This design was run with a modified .lib file in place of the original IHP SG13G2 PDK's. Gate delays, capacitances and power were changed (see the excerpt below), so these are not the results of the original IHP SG13G2. The PDK's .lef, .gds and wire RC files are unchanged.

===== config.mk =====
export PLATFORM = ihp-sg13g2
export DESIGN_NAME = dut_stream_buf
export DESIGN_NICKNAME = d
export VERILOG_FILES = /design/src/rtl/dut_stream_buf_pkg.sv /design/src/rtl/dut_sync_fifo.sv /design/src/rtl/dut_stream_buf.sv
export SDC_FILE = /design/constraint.sdc
export NUM_CORES = 1
export LEC_CHECK = 0
export ABC_AREA = 1
export BUFFER_PORTS_ARGS = -buffer_cell sg13g2_buf_2
export CORE_ASPECT_RATIO = 1.2
export CORE_MARGIN = 17
export CORE_UTILIZATION = 34
export CTS_CLUSTER_SIZE = 7
export DETAILED_ROUTE_END_ITERATION = 8
export LIB_FILES = /design/modified/sg13g2_stdcell_typ_1p20V_25C.lib
export PLACE_DENSITY_LB_ADDON = 0.15
export SYNTH_ARGS = -nofsm -noshare
export SYNTH_HDL_FRONTEND = slang
export SYNTH_SLANG_ARGS = --single-unit

===== constraint.sdc =====
create_clock -name clk -period 1.5 [get_ports clk]
set_input_delay 0.45 -clock clk [delete_from_list [all_inputs] [get_ports clk]]
set_output_delay 0.45 -clock clk [all_outputs]
set_load 0.03 [all_outputs]

===== src/rtl/dut_stream_buf_pkg.sv =====
// Shared constants and types for the dut_stream_buf elastic buffer and its env.
// The UVM env picks up the default widths from here as well.
package dut_stream_pkg;

    localparam int DEFAULT_DATA_W = 8;
    localparam int DEFAULT_DEPTH  = 16;

    localparam int                    DROP_CNT_W   = 16;
    localparam logic [DROP_CNT_W-1:0] DROP_CNT_MAX = '1;

    typedef enum logic {
        MODE_BACKPRESSURE = 1'b0,
        MODE_DROP         = 1'b1
    } stream_mode_e;

    function automatic stream_mode_e mode_from_param(input int drop_on_full);
        return (drop_on_full != 0) ? MODE_DROP : MODE_BACKPRESSURE;
    endfunction

endpackage


===== src/rtl/dut_sync_fifo.sv =====
// Single-clock FIFO with occupancy count; the count (one bit wider than the
// pointers) alone decides full and empty, so the pointers wrap naturally.
module dut_sync_fifo
    import dut_stream_pkg::*;
#(
    parameter int DATA_W = DEFAULT_DATA_W,
    parameter int DEPTH  = DEFAULT_DEPTH,
    localparam int PTR_W = $clog2(DEPTH),
    localparam int CNT_W = PTR_W + 1
) (
    input  logic              clk,
    input  logic              rst_n,
    input  logic              push,
    input  logic [DATA_W-1:0] wdata,
    input  logic              pop,
    output logic [DATA_W-1:0] rdata,
    output logic              full,
    output logic              empty,
    output logic [CNT_W-1:0]  count
);

    logic [DATA_W-1:0] mem [DEPTH];
    logic [PTR_W-1:0]  wr_ptr;
    logic [PTR_W-1:0]  rd_ptr;
    logic              do_push;
    logic              do_pop;

    assign full    = (count == CNT_W'(DEPTH));
    assign empty   = (count == '0);
    assign do_push = push && !full;
    assign do_pop  = pop && !empty;
    assign rdata   = mem[rd_ptr];

    // NOTE: the storage array has no reset; the count guards every read, and
    // leaving it unreset lets it map onto plain RAM.
    always_ff @(posedge clk) begin
        if (do_push) begin
            mem[wr_ptr] <= wdata;
        end
    end

    // NOTE: sequential state uses non-blocking assignments only, so every
    // register samples pre-edge values regardless of statement order.
    always_ff @(posedge clk or negedge rst_n) begin
        if (!rst_n) begin
            wr_ptr <= '0;
            rd_ptr <= '0;
            count  <= '0;
        end else begin
            if (do_push) wr_ptr <= wr_ptr + PTR_W'(1);
            if (do_pop)  rd_ptr <= rd_ptr + PTR_W'(1);
            case ({do_push, do_pop})
                2'b10:   count <= count + CNT_W'(1);
                2'b01:   count <= count - CNT_W'(1);
                default: count <= count;
            endcase
        end
    end

endmodule


===== src/rtl/dut_stream_buf.sv =====
// Elastic stream buffer: FIFO plus one output register with an empty-FIFO
// bypass, registered rx_rdy, occupancy reporting and a saturating drop counter.
module dut_stream_buf
    import dut_stream_pkg::*;
#(
    parameter int DATA_W       = DEFAULT_DATA_W,
    parameter int DEPTH        = DEFAULT_DEPTH,
    parameter int DROP_ON_FULL = 0,
    localparam int FILL_W      = $clog2(DEPTH + 2)
) (
    input  logic                  clk,
    input  logic                  rst_n,
    input  logic [DATA_W-1:0]     rxd,
    input  logic                  rx_dv,
    output logic                  rx_rdy,
    output logic [DATA_W-1:0]     txd,
    output logic                  tx_en,
    input  logic                  tx_rdy,
    output logic [FILL_W-1:0]     fill,
    output logic [DROP_CNT_W-1:0] drop_cnt
);

    localparam stream_mode_e MODE  = mode_from_param(DROP_ON_FULL);
    localparam int           CNT_W = $clog2(DEPTH) + 1;

    logic              fifo_push;
    logic              fifo_pop;
    logic              fifo_full;
    logic              fifo_empty;
    logic [DATA_W-1:0] fifo_head;
    logic [CNT_W-1:0]  fifo_count;
    logic [CNT_W-1:0]  count_next;
    logic              out_free;
    logic              accept;
    logic              dropped;
    logic              bypass;
    logic              tx_en_next;

    dut_sync_fifo #(
        .DATA_W (DATA_W),
        .DEPTH  (DEPTH)
    ) u_fifo (
        .clk   (clk),
        .rst_n (rst_n),
        .push  (fifo_push),
        .wdata (rxd),
        .pop   (fifo_pop),
        .rdata (fifo_head),
        .full  (fifo_full),
        .empty (fifo_empty),
        .count (fifo_count)
    );

    // NOTE: every signal gets a value on every path through this block, so no
    // latch is inferred.
    always_comb begin
        out_free = !tx_en || tx_rdy;
        accept   = 1'b0;
        dropped  = 1'b0;
        if (MODE == MODE_DROP) begin
            // A pop in the same cycle does not make room for a word arriving at full.
            accept  = rx_dv && !fifo_full;
            dropped = rx_dv && fifo_full;
        end else begin
            accept  = rx_dv && rx_rdy;
        end
        fifo_pop   = out_free && !fifo_empty;
        bypass     = out_free && fifo_empty && accept;
        fifo_push  = accept && !bypass;
        tx_en_next = out_free ? (fifo_pop || bypass) : 1'b1;
        count_next = fifo_count;
        if (fifo_push && !fifo_pop) count_next = fifo_count + CNT_W'(1);
        if (fifo_pop && !fifo_push) count_next = fifo_count - CNT_W'(1);
    end

    always_ff @(posedge clk or negedge rst_n) begin
        if (!rst_n) begin
            txd      <= '0;
            tx_en    <= 1'b0;
            rx_rdy   <= 1'b0;
            fill     <= '0;
            drop_cnt <= '0;
        end else begin
            tx_en <= tx_en_next;
            if (fifo_pop) begin
                txd <= fifo_head;
            end else if (bypass) begin
                txd <= rxd;
            end
            // Looks only at the FIFO's next count, never at tx_rdy directly.
            rx_rdy <= (MODE == MODE_DROP) ? 1'b1 : (count_next < CNT_W'(DEPTH));
            fill   <= FILL_W'(count_next) + FILL_W'(tx_en_next);
            if (dropped && (drop_cnt != DROP_CNT_MAX)) begin
                drop_cnt <= drop_cnt + DROP_CNT_W'(1);
            end
        end
    end

endmodule

===== ihp-sg13g2_excerpts/config.mk =====
# Excerpt of ihp-sg13g2/config.mk
# The design's config.mk overrides what is set with ?=.
export DONT_USE_CELLS += \
sg13g2_lgcp_1 \
sg13g2_sighold \
sg13g2_slgcp_1 \
sg13g2_dfrbp_2
export MIN_ROUTING_LAYER    ?= Metal2
export MAX_ROUTING_LAYER    ?= Metal5

===== ihp-sg13g2_excerpts/tech.lef =====
# Excerpt of ihp-sg13g2/lef/sg13g2_tech.lef
LAYER Metal1
  TYPE ROUTING ;
  DIRECTION HORIZONTAL ;
  PITCH 0.42 ;
  WIDTH 0.16 ;
END Metal1
LAYER Metal2
  TYPE ROUTING ;
  DIRECTION VERTICAL ;
  PITCH 0.48 ;
  WIDTH 0.20 ;
END Metal2
LAYER Metal3
  TYPE ROUTING ;
  DIRECTION HORIZONTAL ;
  PITCH 0.42 ;
  WIDTH 0.20 ;
END Metal3
LAYER Metal4
  TYPE ROUTING ;
  DIRECTION VERTICAL ;
  PITCH 0.48 ;
  WIDTH 0.20 ;
END Metal4
LAYER Metal5
  TYPE ROUTING ;
  DIRECTION HORIZONTAL ;
  PITCH 0.42 ;
  WIDTH 0.20 ;
END Metal5
# Excerpt of ihp-sg13g2/lef/sg13g2_stdcell.lef
SITE CoreSite
  CLASS CORE ;
  SIZE 0.48 BY 3.78 ;
END CoreSite

===== ihp-sg13g2_excerpts/setRC.tcl =====
# Excerpt of ihp-sg13g2/setRC.tcl
# Resistance in kohm and capacitance in pF, per um of wire. Final timing uses extracted values instead.
set_layer_rc -layer Metal2 -resistance 2.53519E-03 -capacitance 1.69121E-04
set_layer_rc -layer Metal3 -resistance 1.54329E-03 -capacitance 1.82832E-04
set_layer_rc -layer Metal4 -resistance 6.31424E-04 -capacitance 1.66454E-04
set_layer_rc -layer Metal5 -resistance 6.84051E-04 -capacitance 8.57431E-05
set_wire_rc -signal -resistance 2.07259E-03 -capacitance 1.73072E-04
set_wire_rc -clock -resistance 2.48603E-03 -capacitance 1.44812E-04

===== ihp-sg13g2_excerpts/modified/cells.lib =====
/* modified .lib: these are not the original PDK's values */
/* An excerpt, not the whole library; the values are the modified ones that the flow read. Cells:
   for some kinds of gate, the type with the most instances after synthesis of the first run. It
   also covers part of the worst setup path after layout of the first run. Delay tables are given
   for some arcs of that path, cut to the rows and columns near its slews and loads. Further tables
   are examples, with their first few index points only. Other cells, attributes and tables are
   omitted. */
/* /design/modified/sg13g2_stdcell_typ_1p20V_25C.lib (modified) */
library (sg13g2_stdcell_typ_1p20V_25C) {
  delay_model : table_lookup;
  capacitive_load_unit (1,pf);
  leakage_power_unit : "1pW";
  time_unit : "1ns";
  voltage_unit : "1V";
  nom_voltage : 1.2;
  power_lut_template (POWER_7x7ds1) {
    variable_1 : input_transition_time;
    variable_2 : total_output_net_capacitance;
  }
  lu_table_template (TIMING_DELAY_7x7ds1) {
    variable_1 : input_net_transition;
    variable_2 : total_output_net_capacitance;
  }
  power_lut_template (passive_POWER_7x1ds1) {
    variable_1 : input_transition_time;
  }
  cell (sg13g2_a21oi_2) {
    area : 14.5152;
    cell_leakage_power : 84.71;
    pin (Y) {
      direction : "output";
      function : "!((A1*A2)+B1)";
      timing () {
        related_pin : "A1";
        timing_sense : negative_unate;
        timing_type : combinational;
        cell_rise (TIMING_DELAY_7x7ds1) {
          index_1 ("0.0186, 0.0966");
          index_2 ("0.001, 0.0468, 0.078");
          values ( \
            "0.0614724, 0.257069, 0.387363", \
            "0.096909, 0.303686, 0.434642" \
          );
        }
      }
    }
    pin (A1) {
      direction : "input";
      capacitance : 0.00610369;
    }
    pin (A2) {
      direction : "input";
      capacitance : 0.00638429;
    }
    pin (B1) {
      direction : "input";
      capacitance : 0.00592212;
    }
  }
  cell (sg13g2_and3_1) {
    area : 12.7008;
    cell_leakage_power : 70.3978;
    pin (X) {
      direction : "output";
      function : "(A*B*C)";
      timing () {
        related_pin : "A";
        timing_sense : positive_unate;
        timing_type : combinational;
        cell_rise (TIMING_DELAY_7x7ds1) {
          index_1 ("0.0186, 0.0966, 0.174");
          index_2 ("0.001, 0.0234");
          values ( \
            "0.0818094, 0.150612", \
            "0.110747, 0.180014", \
            "0.131813, 0.202477" \
          );
        }
      }
    }
    pin (A) {
      direction : "input";
      capacitance : 0.00210465;
    }
    pin (B) {
      direction : "input";
      capacitance : 0.00208696;
    }
    pin (C) {
      direction : "input";
      capacitance : 0.00209366;
    }
  }
  cell (sg13g2_buf_2) {
    area : 9.072;
    cell_leakage_power : 103.481;
    pin (X) {
      direction : "output";
      function : "A";
      internal_power () {
        related_pin : "A";
        rise_power (POWER_7x7ds1) {
          index_1 ("0.0186, 0.0966");
          index_2 ("0.001, 0.0468");
          values ( \
            "0.0137932, 0.015193", \
            "0.0134173, 0.0144618" \
          );
        }
      }
    }
    pin (A) {
      direction : "input";
      capacitance : 0.00267165;
    }
  }
  cell (sg13g2_buf_8) {
    area : 23.5872;
    pin (X) {
      direction : "output";
      function : "A";
      timing () {
        related_pin : "A";
        timing_sense : positive_unate;
        timing_type : combinational;
        cell_rise (TIMING_DELAY_7x7ds1) {
          index_1 ("0.0186, 0.0966");
          index_2 ("0.001, 0.1872");
          values ( \
            "0.0776599, 0.178908", \
            "0.130213, 0.233096" \
          );
        }
      }
    }
    pin (A) {
      direction : "input";
      capacitance : 0.0087371;
    }
  }
  cell (sg13g2_dfrbpq_1) {
    area : 48.9888;
    cell_leakage_power : 234.837;
    pin (Q) {
      direction : "output";
      function : "IQ";
    }
    pin (CLK) {
      direction : "input";
      capacitance : 0.00218805;
      internal_power () {
        rise_power (passive_POWER_7x1ds1) {
          index_1 ("0.0186, 0.0966");
          values ( \
            "0.0197738, 0.0190823" \
          );
        }
      }
    }
    pin (D) {
      direction : "input";
      capacitance : 0.0011215;
    }
    pin (RESET_B) {
      direction : "input";
      capacitance : 0.00401846;
    }
    ff (IQ,IQN) {
      clear : "RESET_B'";
      clocked_on : "CLK";
      next_state : "D";
    }
  }
  cell (sg13g2_dfrbpq_2) {
    area : 50.8032;
    pin (Q) {
      direction : "output";
      function : "IQ";
      timing () {
        related_pin : "CLK";
        timing_sense : non_unate;
        timing_type : rising_edge;
        cell_rise (TIMING_DELAY_7x7ds1) {
          index_1 ("0.0186, 0.0966");
          index_2 ("0.001, 0.0468");
          values ( \
            "0.20265, 0.289486", \
            "0.248084, 0.33491" \
          );
        }
      }
    }
    pin (CLK) {
      direction : "input";
      capacitance : 0.00219546;
    }
    pin (D) {
      direction : "input";
      capacitance : 0.00112439;
    }
    pin (RESET_B) {
      direction : "input";
      capacitance : 0.00405327;
    }
    ff (IQ,IQN) {
      clear : "RESET_B'";
      clocked_on : "CLK";
      next_state : "D";
    }
  }
  cell (sg13g2_inv_1) {
    area : 5.4432;
    cell_leakage_power : 42.8422;
    pin (Y) {
      direction : "output";
      function : "!(A)";
    }
    pin (A) {
      direction : "input";
      capacitance : 0.00289612;
    }
  }
  cell (sg13g2_inv_8) {
    area : 18.144;
    pin (Y) {
      direction : "output";
      function : "!(A)";
      timing () {
        related_pin : "A";
        timing_sense : negative_unate;
        timing_type : combinational;
        cell_rise (TIMING_DELAY_7x7ds1) {
          index_1 ("0.0966, 0.174, 0.3294");
          index_2 ("0.001, 0.1872");
          values ( \
            "0.0438724, 0.185442", \
            "0.0534408, 0.234568", \
            "0.0644288, 0.31012" \
          );
        }
      }
    }
    pin (A) {
      direction : "input";
      capacitance : 0.0226752;
    }
  }
  cell (sg13g2_nand2_1) {
    area : 7.2576;
    cell_leakage_power : 55.247;
    pin (Y) {
      direction : "output";
      function : "!(A*B)";
      internal_power () {
        related_pin : "B";
        rise_power (POWER_7x7ds1) {
          index_1 ("0.0186, 0.0966");
          index_2 ("0.001, 0.0234");
          values ( \
            "0.00272377, 0.00292979", \
            "0.00251076, 0.00273971" \
          );
        }
      }
    }
    pin (A) {
      direction : "input";
      capacitance : 0.00253962;
    }
    pin (B) {
      direction : "input";
      capacitance : 0.00262075;
    }
  }
  cell (sg13g2_nand3_1) {
    area : 9.072;
    pin (Y) {
      direction : "output";
      function : "!(A*B*C)";
      timing () {
        related_pin : "A";
        timing_sense : negative_unate;
        timing_type : combinational;
        cell_fall (TIMING_DELAY_7x7ds1) {
          index_1 ("0.0186, 0.0966, 0.174");
          index_2 ("0.001, 0.0234");
          values ( \
            "0.0390973, 0.160416", \
            "0.0617843, 0.193202", \
            "0.0762135, 0.224573" \
          );
        }
      }
    }
    pin (A) {
      direction : "input";
      capacitance : 0.0025342;
    }
    pin (B) {
      direction : "input";
      capacitance : 0.00264835;
    }
    pin (C) {
      direction : "input";
      capacitance : 0.00262167;
    }
  }
  cell (sg13g2_nor2_2) {
    area : 10.8864;
    cell_leakage_power : 121.079;
    pin (Y) {
      direction : "output";
      function : "!(A+B)";
      timing () {
        related_pin : "A";
        timing_sense : negative_unate;
        timing_type : combinational;
        cell_fall (TIMING_DELAY_7x7ds1) {
          index_1 ("0.0186, 0.0966");
          index_2 ("0.001, 0.0234");
          values ( \
            "0.0305018, 0.0655538", \
            "0.063068, 0.118636" \
          );
        }
      }
    }
    pin (A) {
      direction : "input";
      capacitance : 0.00649972;
    }
    pin (B) {
      direction : "input";
      capacitance : 0.00627684;
    }
  }
  cell (sg13g2_o21ai_1) {
    area : 9.072;
    cell_leakage_power : 91.1808;
    pin (Y) {
      direction : "output";
      function : "!((A1+A2)*B1)";
      timing () {
        related_pin : "A1";
        timing_sense : negative_unate;
        timing_type : combinational;
        cell_rise (TIMING_DELAY_7x7ds1) {
          index_1 ("0.0186, 0.0966, 0.174");
          index_2 ("0.001, 0.0234, 0.039");
          values ( \
            "0.0882308, 0.295188, 0.436899", \
            "0.12586, 0.337962, 0.480047", \
            "0.150327, 0.37457, 0.517175" \
          );
        }
      }
    }
    pin (A1) {
      direction : "input";
      capacitance : 0.00296696;
    }
    pin (A2) {
      direction : "input";
      capacitance : 0.00293973;
    }
    pin (B1) {
      direction : "input";
      capacitance : 0.00282447;
    }
  }
  cell (sg13g2_tiehi) {
    area : 7.2576;
    cell_leakage_power : 26.7104;
    pin (L_HI) {
      direction : "output";
      function : "1";
    }
  }
  cell (sg13g2_xnor2_1) {
    area : 14.5152;
    cell_leakage_power : 74.0115;
    pin (Y) {
      direction : "output";
      function : "!(A^B)";
      timing () {
        related_pin : "A";
        timing_sense : non_unate;
        timing_type : combinational;
        cell_rise (TIMING_DELAY_7x7ds1) {
          index_1 ("0.0186, 0.0966");
          index_2 ("0.001, 0.0234");
          values ( \
            "0.0761545, 0.260981", \
            "0.114713, 0.306016" \
          );
        }
      }
    }
    pin (A) {
      direction : "input";
      capacitance : 0.00640884;
    }
    pin (B) {
      direction : "input";
      capacitance : 0.00580067;
    }
  }
}

# results with the modified .lib
Use of the excerpt's cells after synthesis of the first run
{"cell_type": "nand2_1", "n": 387, "total_area_um2": 2808.7}
{"cell_type": "dfrbpq_1", "n": 156, "total_area_um2": 7642.3}
{"cell_type": "nand3_1", "n": 92, "total_area_um2": 834.6}
{"cell_type": "buf_2", "n": 54, "total_area_um2": 489.9}
{"cell_type": "inv_1", "n": 25, "total_area_um2": 136.1}
{"cell_type": "o21ai_1", "n": 17, "total_area_um2": 154.2}
{"cell_type": "buf_8", "n": 11, "total_area_um2": 259.5}
{"cell_type": "xnor2_1", "n": 8, "total_area_um2": 116.1}
{"cell_type": "and3_1", "n": 4, "total_area_um2": 50.8}
{"cell_type": "nor2_2", "n": 4, "total_area_um2": 43.5}
{"cell_type": "inv_8", "n": 1, "total_area_um2": 18.1}
{"cell_type": "a21oi_2", "n": 1, "total_area_um2": 14.5}
{"cell_type": "tiehi", "n": 1, "total_area_um2": 7.3}
{"cell_type": "other types (11)", "n": 288, "total_area_um2": 2883.1}
{"cell_type": "total", "n": 1049, "total_area_um2": 15458.7}

Cell delays on the worst setup path of the routed design of the first run
With extracted wires. A load is pins plus wire; the timer also models wire resistance, so a delay can differ from the table's value at that load.
{"block": "layout_path_start", "path_type": "reg2reg", "launch_clk_at_ns": 0.5555}
{"cell_type": "dfrbpq_2", "arc": "CLK to Q", "edges": "rise to rise", "wire_delay_in_ns": 0.0000, "in_slew_ns": 0.0347, "load_pF": 0.0113, "cell_delay_ns": 0.2315}
{"cell_type": "nor2_2", "arc": "A to Y", "edges": "rise to fall", "wire_delay_in_ns": 0.0002, "in_slew_ns": 0.0447, "load_pF": 0.0138, "cell_delay_ns": 0.0653}
{"cell_type": "nand4_1", "arc": "A to Y", "edges": "fall to rise", "wire_delay_in_ns": 0.0003, "in_slew_ns": 0.0462, "load_pF": 0.0054, "cell_delay_ns": 0.0443}
{"cell_type": "buf_4", "arc": "A to X", "edges": "rise to rise", "wire_delay_in_ns": 0.0000, "in_slew_ns": 0.0440, "load_pF": 0.0194, "cell_delay_ns": 0.1383}
{"cell_type": "inv_4", "arc": "A to Y", "edges": "rise to fall", "wire_delay_in_ns": 0.0001, "in_slew_ns": 0.0507, "load_pF": 0.0068, "cell_delay_ns": 0.0394}
{"cell_type": "a21oi_2", "arc": "A1 to Y", "edges": "fall to rise", "wire_delay_in_ns": 0.0001, "in_slew_ns": 0.0245, "load_pF": 0.0066, "cell_delay_ns": 0.0884}
{"cell_type": "buf_2", "arc": "A to X", "edges": "rise to rise", "wire_delay_in_ns": 0.0001, "in_slew_ns": 0.0830, "load_pF": 0.0109, "cell_delay_ns": 0.1421}
{"cell_type": "nand2_2", "arc": "A to Y", "edges": "rise to fall", "wire_delay_in_ns": 0.0001, "in_slew_ns": 0.0492, "load_pF": 0.0325, "cell_delay_ns": 0.0983}
{"cell_type": "inv_8", "arc": "A to Y", "edges": "fall to rise", "wire_delay_in_ns": 0.0005, "in_slew_ns": 0.0970, "load_pF": 0.0451, "cell_delay_ns": 0.0769}
{"cell_type": "buf_8", "arc": "A to X", "edges": "rise to rise", "wire_delay_in_ns": 0.0012, "in_slew_ns": 0.0615, "load_pF": 0.0226, "cell_delay_ns": 0.1184}
{"cell_type": "nand3_1", "arc": "A to Y", "edges": "rise to fall", "wire_delay_in_ns": 0.0002, "in_slew_ns": 0.0365, "load_pF": 0.0113, "cell_delay_ns": 0.1009}
{"cell_type": "buf_8", "arc": "A to X", "edges": "fall to fall", "wire_delay_in_ns": 0.0002, "in_slew_ns": 0.1167, "load_pF": 0.0347, "cell_delay_ns": 0.1649}
{"cell_type": "nand2_1", "arc": "A to Y", "edges": "fall to rise", "wire_delay_in_ns": 0.0008, "in_slew_ns": 0.0432, "load_pF": 0.0044, "cell_delay_ns": 0.0356}
{"cell_type": "nand2_1", "arc": "A to Y", "edges": "rise to fall", "wire_delay_in_ns": 0.0000, "in_slew_ns": 0.0302, "load_pF": 0.0058, "cell_delay_ns": 0.0481}
{"block": "layout_path_end", "arrival_ns": 1.9515, "t_required_ns": 1.9099, "slack_ns": -0.0416}

# results with the modified .lib
==> results.py, run 1 <==
metrics = {
    "setup_path": {
        "worstSetupPathType": "register to register",
        "end_kind": "register",
        "crit_family": "buffers and inverters",
        "required_ps": 1910,
        "crit_arrival_ps": 1950,
        "worst-path-buf-inv": 6,
        "crit_slowest_cell": "dfrbpq_2",
        "slowest_delay_ps": 230,
        "path_cells": "nor2_2 > nand4_1 > buf_4 > inv_4 > a21oi_2 > buf_2 > nand2_2 > inv_8 > buf_8 > nand3_1 > buf_8 > nand2_1 > nand2_1",
        "worstPathMaxFanout": 8,
        "cp-start-kind": "register",
        "reg2reg_slack_ps": -40,
    },
    "placed_design": {
        "placed_area_mm2": 0.0174,
        "pre_cts_ws_ps": -673,
        "hpwlAfterDp_mm": 26.1,
        "gp_congestion": 0.450,
        "dp_cells": 1288,
        "portBuffers": 26,
    },
    "routing": {
        "ant_nets": 0,
        "avgRoutedWirePerCell_um": 25.7,
        "vias": 7640,
        "first_pass_iters": 4,
        "via_per_inst": 5.63,
        "drtIter0Drc": 437,
        "wl_mm": 34.8,
        "remaining_drc_errors": 0,
    },
    "synth": {
        "netlist_area_mm2": 0.0155,
        "synth.avg_cell_area_um2": 14.7,
        "synth.distinct_cells": 24,
        "synth_cells": 1049,
        "synth.area.top_cells": "dfrbpq_1, nand2_1, nand4_1",
        "synth_top_area_share_pct": 49.4,
        "ys_ff_latch": 156,
        "synth-seq-area-share_pct": 49.4,
        "synth_area_leader_cell": "dfrbpq_1",
        "yosysWarnings": 1,
    },
    "clock_network": {
        "clk_pin_slew_ps": 30,
        "cts_tree": "built",
        "cts_root_buf": "buf_8",
        "cts.sinks": 156,
        "numCtsBuffers": 49,
        "holdBufCountCts": 0,
        "clock_path_buffers": 3,
        "clk_latency_ps": 560,
        "htree_num_levels": 5,
    },
    "grt": {
        "track_usage_pct": 7.59,
        "antenna_found_initial": 0,
        "grt_overflow": 0,
        "grt_pass1_vias": 7816,
        "grt_pass1_wl_mm": 53.2,
        "grt_start_max_net_pins": 17,
    },
    "timing": {
        "hold_ws_ps": 155,
        "maxSlewViolCount": 0,
        "fin_ws_ps": -41.6,
        "rsz0062_at_grt": "true",
        "hold_violations": 0,
        "drv_fanout": 1,
        "setup_viol": 95,
        "slew-limit-headroom_pct": 88.8,
        "finalClockSkew_ps": 15.2,
        "fmax_ghz": 0.649,
        "finalCriticalPeriod_ps": 1540,
        "tightestPinTransition_ps": 280,
        "post-route-period-util_pct": 103,
    },
    "worst_hold_path": {
        "hold_class": "input port to register",
    },
    "run_status": {
        "status": "complete, but fails checks",
        "failed_checks": "fanout limit, setup timing",
    },
    "floorplanning": {
        "die_height_um": 268,
        "initial_core_util_pct": 34.6,
        "die_area_mm2": 0.0612,
        "tap_cells": 0,
        "fp.dieW_um": 229,
        "rows": 61,
        "pin_count": 43,
        "core-area_mm2": 0.0447,
    },
    "power_and_ir_drop": {
        "ir_drop_uv": 51900,
        "power_per_cell_area_mw_per_mm2": 1470,
        "power.leakage_uw": 0.799,
    },
    "final_layout": {
        "utilization_pct": 43.6,
        "drive_gt1_share_pct": 17.3,
        "nets": 1366,
        "layout_commonest_cell": "nand2_1",
        "area_growth_pct": 26.2,
        "final_area_mm2": 0.0195,
        "final_cells": 1356,
        "mostFrequentLayoutCells": "nand2_1, dfrbpq_1, nand4_1, tiehi, buf_1",
        "num_antenna_cells": 0,
    },
    "job": {
        "cap_violations": 0,
    },
}
area by class of cell:
class                           instances  area [um2]
Fill cell                            2819       25200
Clock buffer                           53        1530
Sequential cell                       156        7650
Tie cell                              144        1050
Timing Repair Buffer                  222        2510
Inverter                               40         303
Multi-Input combinational cell        741        6480
where the power goes:
part	total, uW	internal (uW)	switching [uW]
logic	7430	3800	3630
registers	15200	14600	601
clock network	5950	4560	1380
total	28600	23000	5610
tightest hold or removal path, cell delays in order:
cell,delay (ps)
buf_2,130
nand2_1,50
nand2_1,40
synthesized netlist by cell type:
master and count:
nand2_1 387, dfrbpq_1 156, nand4_1 148, nand3_1 92, nand2b_1 70, buf_2 54, buf_1 42, inv_1 25
o21ai_1 17, buf_8 11, inv_2 9, xnor2_1 8, nand2_2 6, inv_4 5, and3_1 4, nor2_2 4
nor2_1 3, buf_16 2, a21oi_2 1, buf_4 1, inv_8 1, nand3b_1 1, tiehi 1, tielo 1
metal layers:
| layer | part of all wire (%) | wire length (um) | global-route usage (%) | up-vias |
|---|---|---|---|---|
| Metal1 | - | - | - | 4074 |
| Metal2 | 54 | 18800 | 18.6 | 3433 |
| Metal3 | 44 | 15200 | 12.1 | 131 |
| Metal4 | 2.3 | 805 | 0.188 | 2 |
| Metal5 | 0.029 | 10 | 0 | - |
metrics by stage:
stage          power [uW]  setup TNS, ps
2_1_floorplan       19800              0
3_3_place_gp        22200         -24180
3_5_place_dp        22300         -34740
4_1_cts             28500          -3060
5_1_grt             29700         -19980
6_report            28600          -1490
path summary, 6_finish.rpt:
kind,end,cells past startpoint,startpoint
setup / recovery,u_fifo.mem[3][3],13,u_fifo.count[1]
hold / removal,u_fifo.mem[15][4],3,rxd[4]
setup reg to reg,u_fifo.mem[3][3],13,u_fifo.count[1]
hold reg to reg,u_fifo.mem[5][4],2,u_fifo.mem[5][4]
max in group asynchronous,u_fifo.count[2],2,rst_n
min in group asynchronous,fill[0],1,rst_n
flip-flops by register name (all words and copies together) (netlist names):
| name | cells |
|---|---|
| u_fifo.mem | 128 |
| txd | 8 |
| fill | 5 |
| u_fifo.count | 5 |
| u_fifo.rd_ptr | 4 |
| u_fifo.wr_ptr | 4 |
| rx_rdy | 1 |
| tx_en | 1 |
cell families after synthesis:
group	share of synthesized area (%)
and+or+nand+nor	39.4
DFF	49.4
AOI/OAI and AO/OA	1.09
other	0.0939
xor gates and xnor gates	0.751
buffers and inverters	9.27
timing repair:
item	CTS	global route
setup buffers	13	4
gates cloned	0	0
endpoints found under the setup margin	114	153
pin swaps	8	6
resized for setup	54	33
No activity file was read; power rests on OpenSTA's default activity.
==> inputs of run 2 (changes only) <==
Settings changed: PLACE_DENSITY from default to 0.55, PLACE_DENSITY_LB_ADDON 0.15 to default.
# results with the modified .lib
==> run 2 against run 1 <==
Against the previous run: the run still ends with fanout limit, setup timing unresolved; register-to-register slack hardly changed; worst setup slack better by 4.6 ps; count of clock-buffer cells in the layout did not move; die area unchanged; clock skew decreased by 6.9 ps; global-route usage is 0.35 points lower; via count is essentially flat; total power up 0.41%; critical endpoint is now u_fifo.mem[5][2]; largest cell class unchanged; largest power group unchanged.
==> results.py, run 2 (same netlist as run 1, synthesis figures left out) <==
metrics = {
    "run_status": {
        "status": "complete, but fails checks",
        "failed_checks": "fanout limit, setup timing",
    },
    "routing": {
        "avgRoutedWirePerCell_um": 24.8,
        "wl_mm": 33.5,
        "remaining_drc_errors": 0,
        "drtIter0Drc": 461,
        "first_pass_iters": 5,
        "ant_nets": 0,
        "via_per_inst": 5.66,
        "vias": 7642,
    },
    "power_and_ir_drop": {
        "p_total_uw": 28700,
        "power_per_cell_area_mw_per_mm2": 1460,
        "ir_drop_uv": 24000,
        "power.leakage_uw": 0.799,
    },
    "clock_network": {
        "clk_pin_slew_ps": 40,
        "cts.sinks": 156,
        "clock_path_buffers": 3,
        "clk_latency_ps": 550,
        "numCtsBuffers": 49,
        "cts_tree": "built",
        "htree_num_levels": 5,
        "holdBufCountCts": 0,
        "cts_root_buf": "buf_8",
    },
    "final_layout": {
        "fill_cells": 2774,
        "regMostFlops": "u_fifo.mem",
        "final_area_mm2": 0.0197,
        "drive_gt1_share_pct": 20.7,
        "reg_top3": "u_fifo.mem x128, txd x8",
        "nets": 1361,
        "area_growth_pct": 27.5,
        "num_antenna_cells": 0,
        "layout_commonest_cell": "nand2_1",
        "mostFrequentLayoutCells": "nand2_1, dfrbpq_1, nand4_1, tiehi, buf_1",
        "largest_reg_flops": 128,
    },
    "setup_path": {
        "slowest_delay_ps": 230,
        "crit_family": "buffers and inverters",
        "worstSetupPathType": "register to register",
        "crit_arrival_ps": 1950,
        "worst_path_most_repeated_cell": "nand2_2",
        "cp-start-kind": "register",
        "worstPathMaxFanout": 7,
        "worst-path-buf-inv": 5,
        "end_kind": "register",
        "required_ps": 1910,
        "path_cells": "nor2_2 > nand4_1 > buf_4 > inv_4 > a21oi_2 > nand2_2 > inv_8 > buf_16 > nand3_1 > buf_8 > nand2_2 > nand2_2",
        "crit_slowest_cell": "dfrbpq_2",
    },
    "grt": {
        "grt_pass1_wl_mm": 51.2,
        "grt_overflow": 0,
        "grt_start_max_net_pins": 17,
        "grt_pass1_vias": 7544,
        "track_usage_pct": 7.24,
        "antenna_found_initial": 0,
    },
    "timing": {
        "finalClockSkew_ps": 8.30,
        "rsz0062_at_grt": "true",
        "drv_fanout": 1,
        "fin_tns_setup_ps": -829,
        "finalCriticalPeriod_ps": 1540,
        "setup_viol": 62,
        "post-route-period-util_pct": 102,
        "tightestPinTransition_ps": 292,
        "maxSlewViolCount": 0,
        "fmax_ghz": 0.651,
        "slew-limit-headroom_pct": 88.3,
        "hold_violations": 0,
        "fin_ws_ps": -37.0,
    },
    "job": {
        "cap_violations": 0,
    },
    "floorplanning": {
        "tap_cells": 0,
        "pin_count": 43,
        "rows": 61,
        "core-area_mm2": 0.0447,
        "initial_core_util_pct": 34.6,
        "fp.dieW_um": 229,
        "die_height_um": 268,
        "die_area_mm2": 0.0612,
    },
    "worst_hold_path": {
        "hold_class": "input port to register",
    },
    "placed_design": {
        "placed_area_mm2": 0.0174,
        "portBuffers": 26,
        "hpwlAfterDp_mm": 25.0,
        "gp_congestion": 0.457,
    },
}
==> run 2: cell types whose count changed in the layout (fill, tap and decap cells not counted), sizes merged <==
| cell | before | now |
|---|---|---|
| buf | 275 | 270 |
==> run 2: layer usage <==
| layer | wire, um | vias to the layer above | track usage [%] |
|---|---|---|---|
| Metal5 | 33 | - | 0 |
| Metal4 | 1460 | 8 | 0.383 |
| Metal3 | 14400 | 200 | 11.4 |
| Metal2 | 17600 | 3377 | 17.7 |
| Metal1 | - | 4057 | - |
==> run 2: worst paths after layout <==
| path | startpoint | endpoint | slack, ps | cells after the start |
|---|---|---|---|---|
| min reg2reg | u_fifo.mem[9][3] | u_fifo.mem[9][3] | 310 | 2 |
| max in group asynchronous | rst_n | u_fifo.rd_ptr[0] | 1000 | 2 |
| min in group asynchronous | rst_n | tx_en | 220 | 1 |
| min | rxd[1] | u_fifo.mem[14][1] | 210 | 3 |
| max | u_fifo.count[0] | u_fifo.mem[5][2] | -40 | 12 |
| max reg2reg | u_fifo.count[0] | u_fifo.mem[5][2] | -40 | 12 |
==> run 2: layout make-up <==
type	count	area [um2]	area share, %
clock buffers	53	1530	7.78
multi-input cells	741	6640	33.7
inverters	40	305	1.55
flip-flops and latches	156	7650	38.8
tie cells	144	1050	5.30
repair buffers	217	2520	12.8
==> run 2: through the flow <==
step	hold WS (ps)	util (%)	std cells	setup slack (ps)
CTS	176	42.8	1346	-71.3
detailed placement	304	38.9	1286	-258
floorplan	291	-	1191	12.1
global placement	302	38.9	1286	-229
global route	185	44.1	1351	-162
finish	211	44.1	1351	-37.0
==> run 2: tightest hold or removal path, cell delays in order <==
cell,delay [ps]
buf_2,160
nand4_1,70
nand2_1,40
==> run 2: where the power goes <==
| part | total, uW | switching (uW) | internal [uW] |
|---|---|---|---|
| clock network | 5910 | 1350 | 4560 |
| registers | 15300 | 627 | 14600 |
| logic | 7540 | 3590 | 3940 |
==> run 2: repair_timing <==
action / in CTS / in global routing
setup endpoints to repair: 123 / 147
gates resized for setup: 21 / 110
pin swaps: 3 / 16
setup buffers: 7 / 5
==> inputs of run 3 (changes only) <==
==> constraint.sdc (replaced) <==
create_clock -name clk -period 1.5 [get_ports clk]
set_input_delay 0.15 -clock clk [delete_from_list [all_inputs] [get_ports clk]]
set_output_delay 0.15 -clock clk [all_outputs]
set_load 0.03 [all_outputs]
# results with the modified .lib
==> run 3 against run 2 <==
Against the previous run: the run still ends with fanout limit, setup timing unresolved; sequential power about the same; clock power is essentially flat; cell count increased by 0.81%; core utilization up 0.27 points; highest routed layer is now Metal4.
==> results.py, run 3 (same netlist as run 1, synthesis figures left out) <==
metrics = {
    "final_layout": {
        "drive_gt1_share_pct": 23.6,
        "fill_cells": 2748,
        "layout_commonest_cell": "nand2_1",
        "reg_top3": "u_fifo.mem x128, txd x8",
        "regMostFlops": "u_fifo.mem",
        "largest_reg_flops": 128,
        "num_antenna_cells": 0,
        "mostFrequentLayoutCells": "nand2_1, dfrbpq_1, nand4_1, tiehi, nand2_2",
        "multiInputGateArea_mm2": 0.00681,
        "final_area_mm2": 0.0198,
        "area_growth_pct": 28.2,
        "nets": 1372,
        "register_area_mm2": 0.00765,
    },
    "routing": {
        "avgRoutedWirePerCell_um": 25.5,
        "vias": 7776,
        "via_per_inst": 5.71,
        "wl_metal4_mm": 1.18,
        "ant_nets": 0,
        "drtIter0Drc": 555,
        "remaining_drc_errors": 0,
        "wl_metal3_mm": 14.8,
        "wl_mm": 34.8,
        "dr.max_layer_used": "Metal4",
        "wl_metal2_mm": 18.8,
        "first_pass_iters": 4,
    },
    "timing": {
        "slew-limit-headroom_pct": 87.4,
        "hold_violations": 0,
        "hold_ws_ps": 71.0,
        "fin_ws_ps": -33.8,
        "maxSlewViolCount": 0,
        "fin_tns_setup_ps": -379,
        "post-route-period-util_pct": 102,
        "rsz0062_at_grt": "true",
        "fmax_ghz": 0.652,
        "setup_viol": 20,
        "tightestPinTransition_ps": 315,
        "finalCriticalPeriod_ps": 1530,
        "finalClockSkew_ps": 16.8,
        "drv_fanout": 1,
    },
    "floorplanning": {
        "initial_core_util_pct": 34.6,
        "core-area_mm2": 0.0447,
        "die_area_mm2": 0.0612,
        "fp.dieW_um": 229,
        "die_height_um": 268,
        "tap_cells": 0,
        "pin_count": 43,
        "rows": 61,
    },
    "grt": {
        "grt_start_max_net_pins": 17,
        "track_usage_pct": 7.38,
        "grt_pass1_vias": 7672,
        "grt_overflow": 0,
        "antenna_found_initial": 0,
        "grt_pass1_wl_mm": 51.8,
    },
    "placed_design": {
        "portBuffers": 26,
        "placed_area_mm2": 0.0172,
        "hpwlAfterDp_mm": 25.5,
        "gp_congestion": 0.446,
    },
    "run_status": {
        "status": "complete, but fails checks",
        "failed_checks": "fanout limit, setup timing",
    },
    "worst_hold_path": {
        "hold_class": "input port to register",
    },
    "setup_path": {
        "required_ps": 1920,
        "worstPathMaxFanout": 8,
        "end_kind": "register",
        "crit_arrival_ps": 1950,
        "cp-start-kind": "register",
        "worstSetupPathType": "register to register",
        "reg2reg_slack_ps": -30,
    },
    "clock_network": {
        "htree_num_levels": 5,
        "cts_tree": "built",
        "cts_root_buf": "buf_8",
        "cts.sinks": 156,
        "clk_pin_slew_ps": 40,
        "clock_path_buffers": 3,
        "clk_latency_ps": 560,
        "numCtsBuffers": 49,
    },
    "power_and_ir_drop": {
        "ir_drop_uv": 45900,
        "power.leakage_uw": 0.799,
        "power_per_cell_area_mw_per_mm2": 1460,
    },
    "job": {
        "cap_violations": 0,
    },
}
## run 3: worst paths after layout
kind                                  start                to  cells after the start
max in group asynchronous             rst_n            rx_rdy                      3
min                                  tx_rdy             tx_en                      5
max                         u_fifo.count[4]  u_fifo.mem[0][5]                     11
min reg2reg                u_fifo.mem[9][5]  u_fifo.mem[9][5]                      2
min in group asynchronous             rst_n             tx_en                      2
max reg2reg                 u_fifo.count[4]  u_fifo.mem[0][5]                     11
## run 3: repair_timing
action,4_1_cts,5_1_grt
endpoints found under the hold margin,31,0
hold buffers,9,0
resized for setup,16,161
endpoints found under the setup margin,74,144
pin swaps,11,23
setup buffers,7,25
## run 3: report_power, final
part           switching, uW  internal, uW
Combinational           3740          3920
Clock                   1370          4560
Sequential               639         14600
Total                   5750         23100
## run 3: area by class of cell
cell class / count / share of cell area, %
Clock buffer: 53 / 7.73
Inverter: 40 / 1.46
Multi-Input combinational cell: 741 / 34.3
Sequential cell: 156 / 38.6
Tie cell: 144 / 5.27
Timing Repair Buffer: 228 / 12.6
## run 3: metrics by stage
| step | total power [uW] | std cells | worst slack, ps | utilization, % |
|---|---|---|---|---|
| floorplan | 19800 | 1191 | 109 | - |
| global placement | 22100 | 1277 | -3.54 | 38.5 |
| detailed placement | 22200 | 1278 | -294 | 38.5 |
| CTS | 28200 | 1345 | -21.6 | 42.5 |
| global route | 29900 | 1362 | -153 | 44.3 |
| finish | 28800 | 1362 | -33.8 | 44.3 |
## run 3: critical path, cell delays in order (launching register included)
cell	delay [ps]
dfrbpq_2	250
inv_1	80
nand4_1	90
inv_4	50
a21oi_2	160
nand2_2	130
inv_8	90
buf_16	130
nand3_1	140
buf_2	200
nand2_2	40
nand2_2	40
## run 3: metal layers
metal   vias up  GRT usage (%)
Metal3      177           11.5
Metal4        0          0.132
Metal1     4072              -
Metal2     3527           18.6
Metal5        -              0
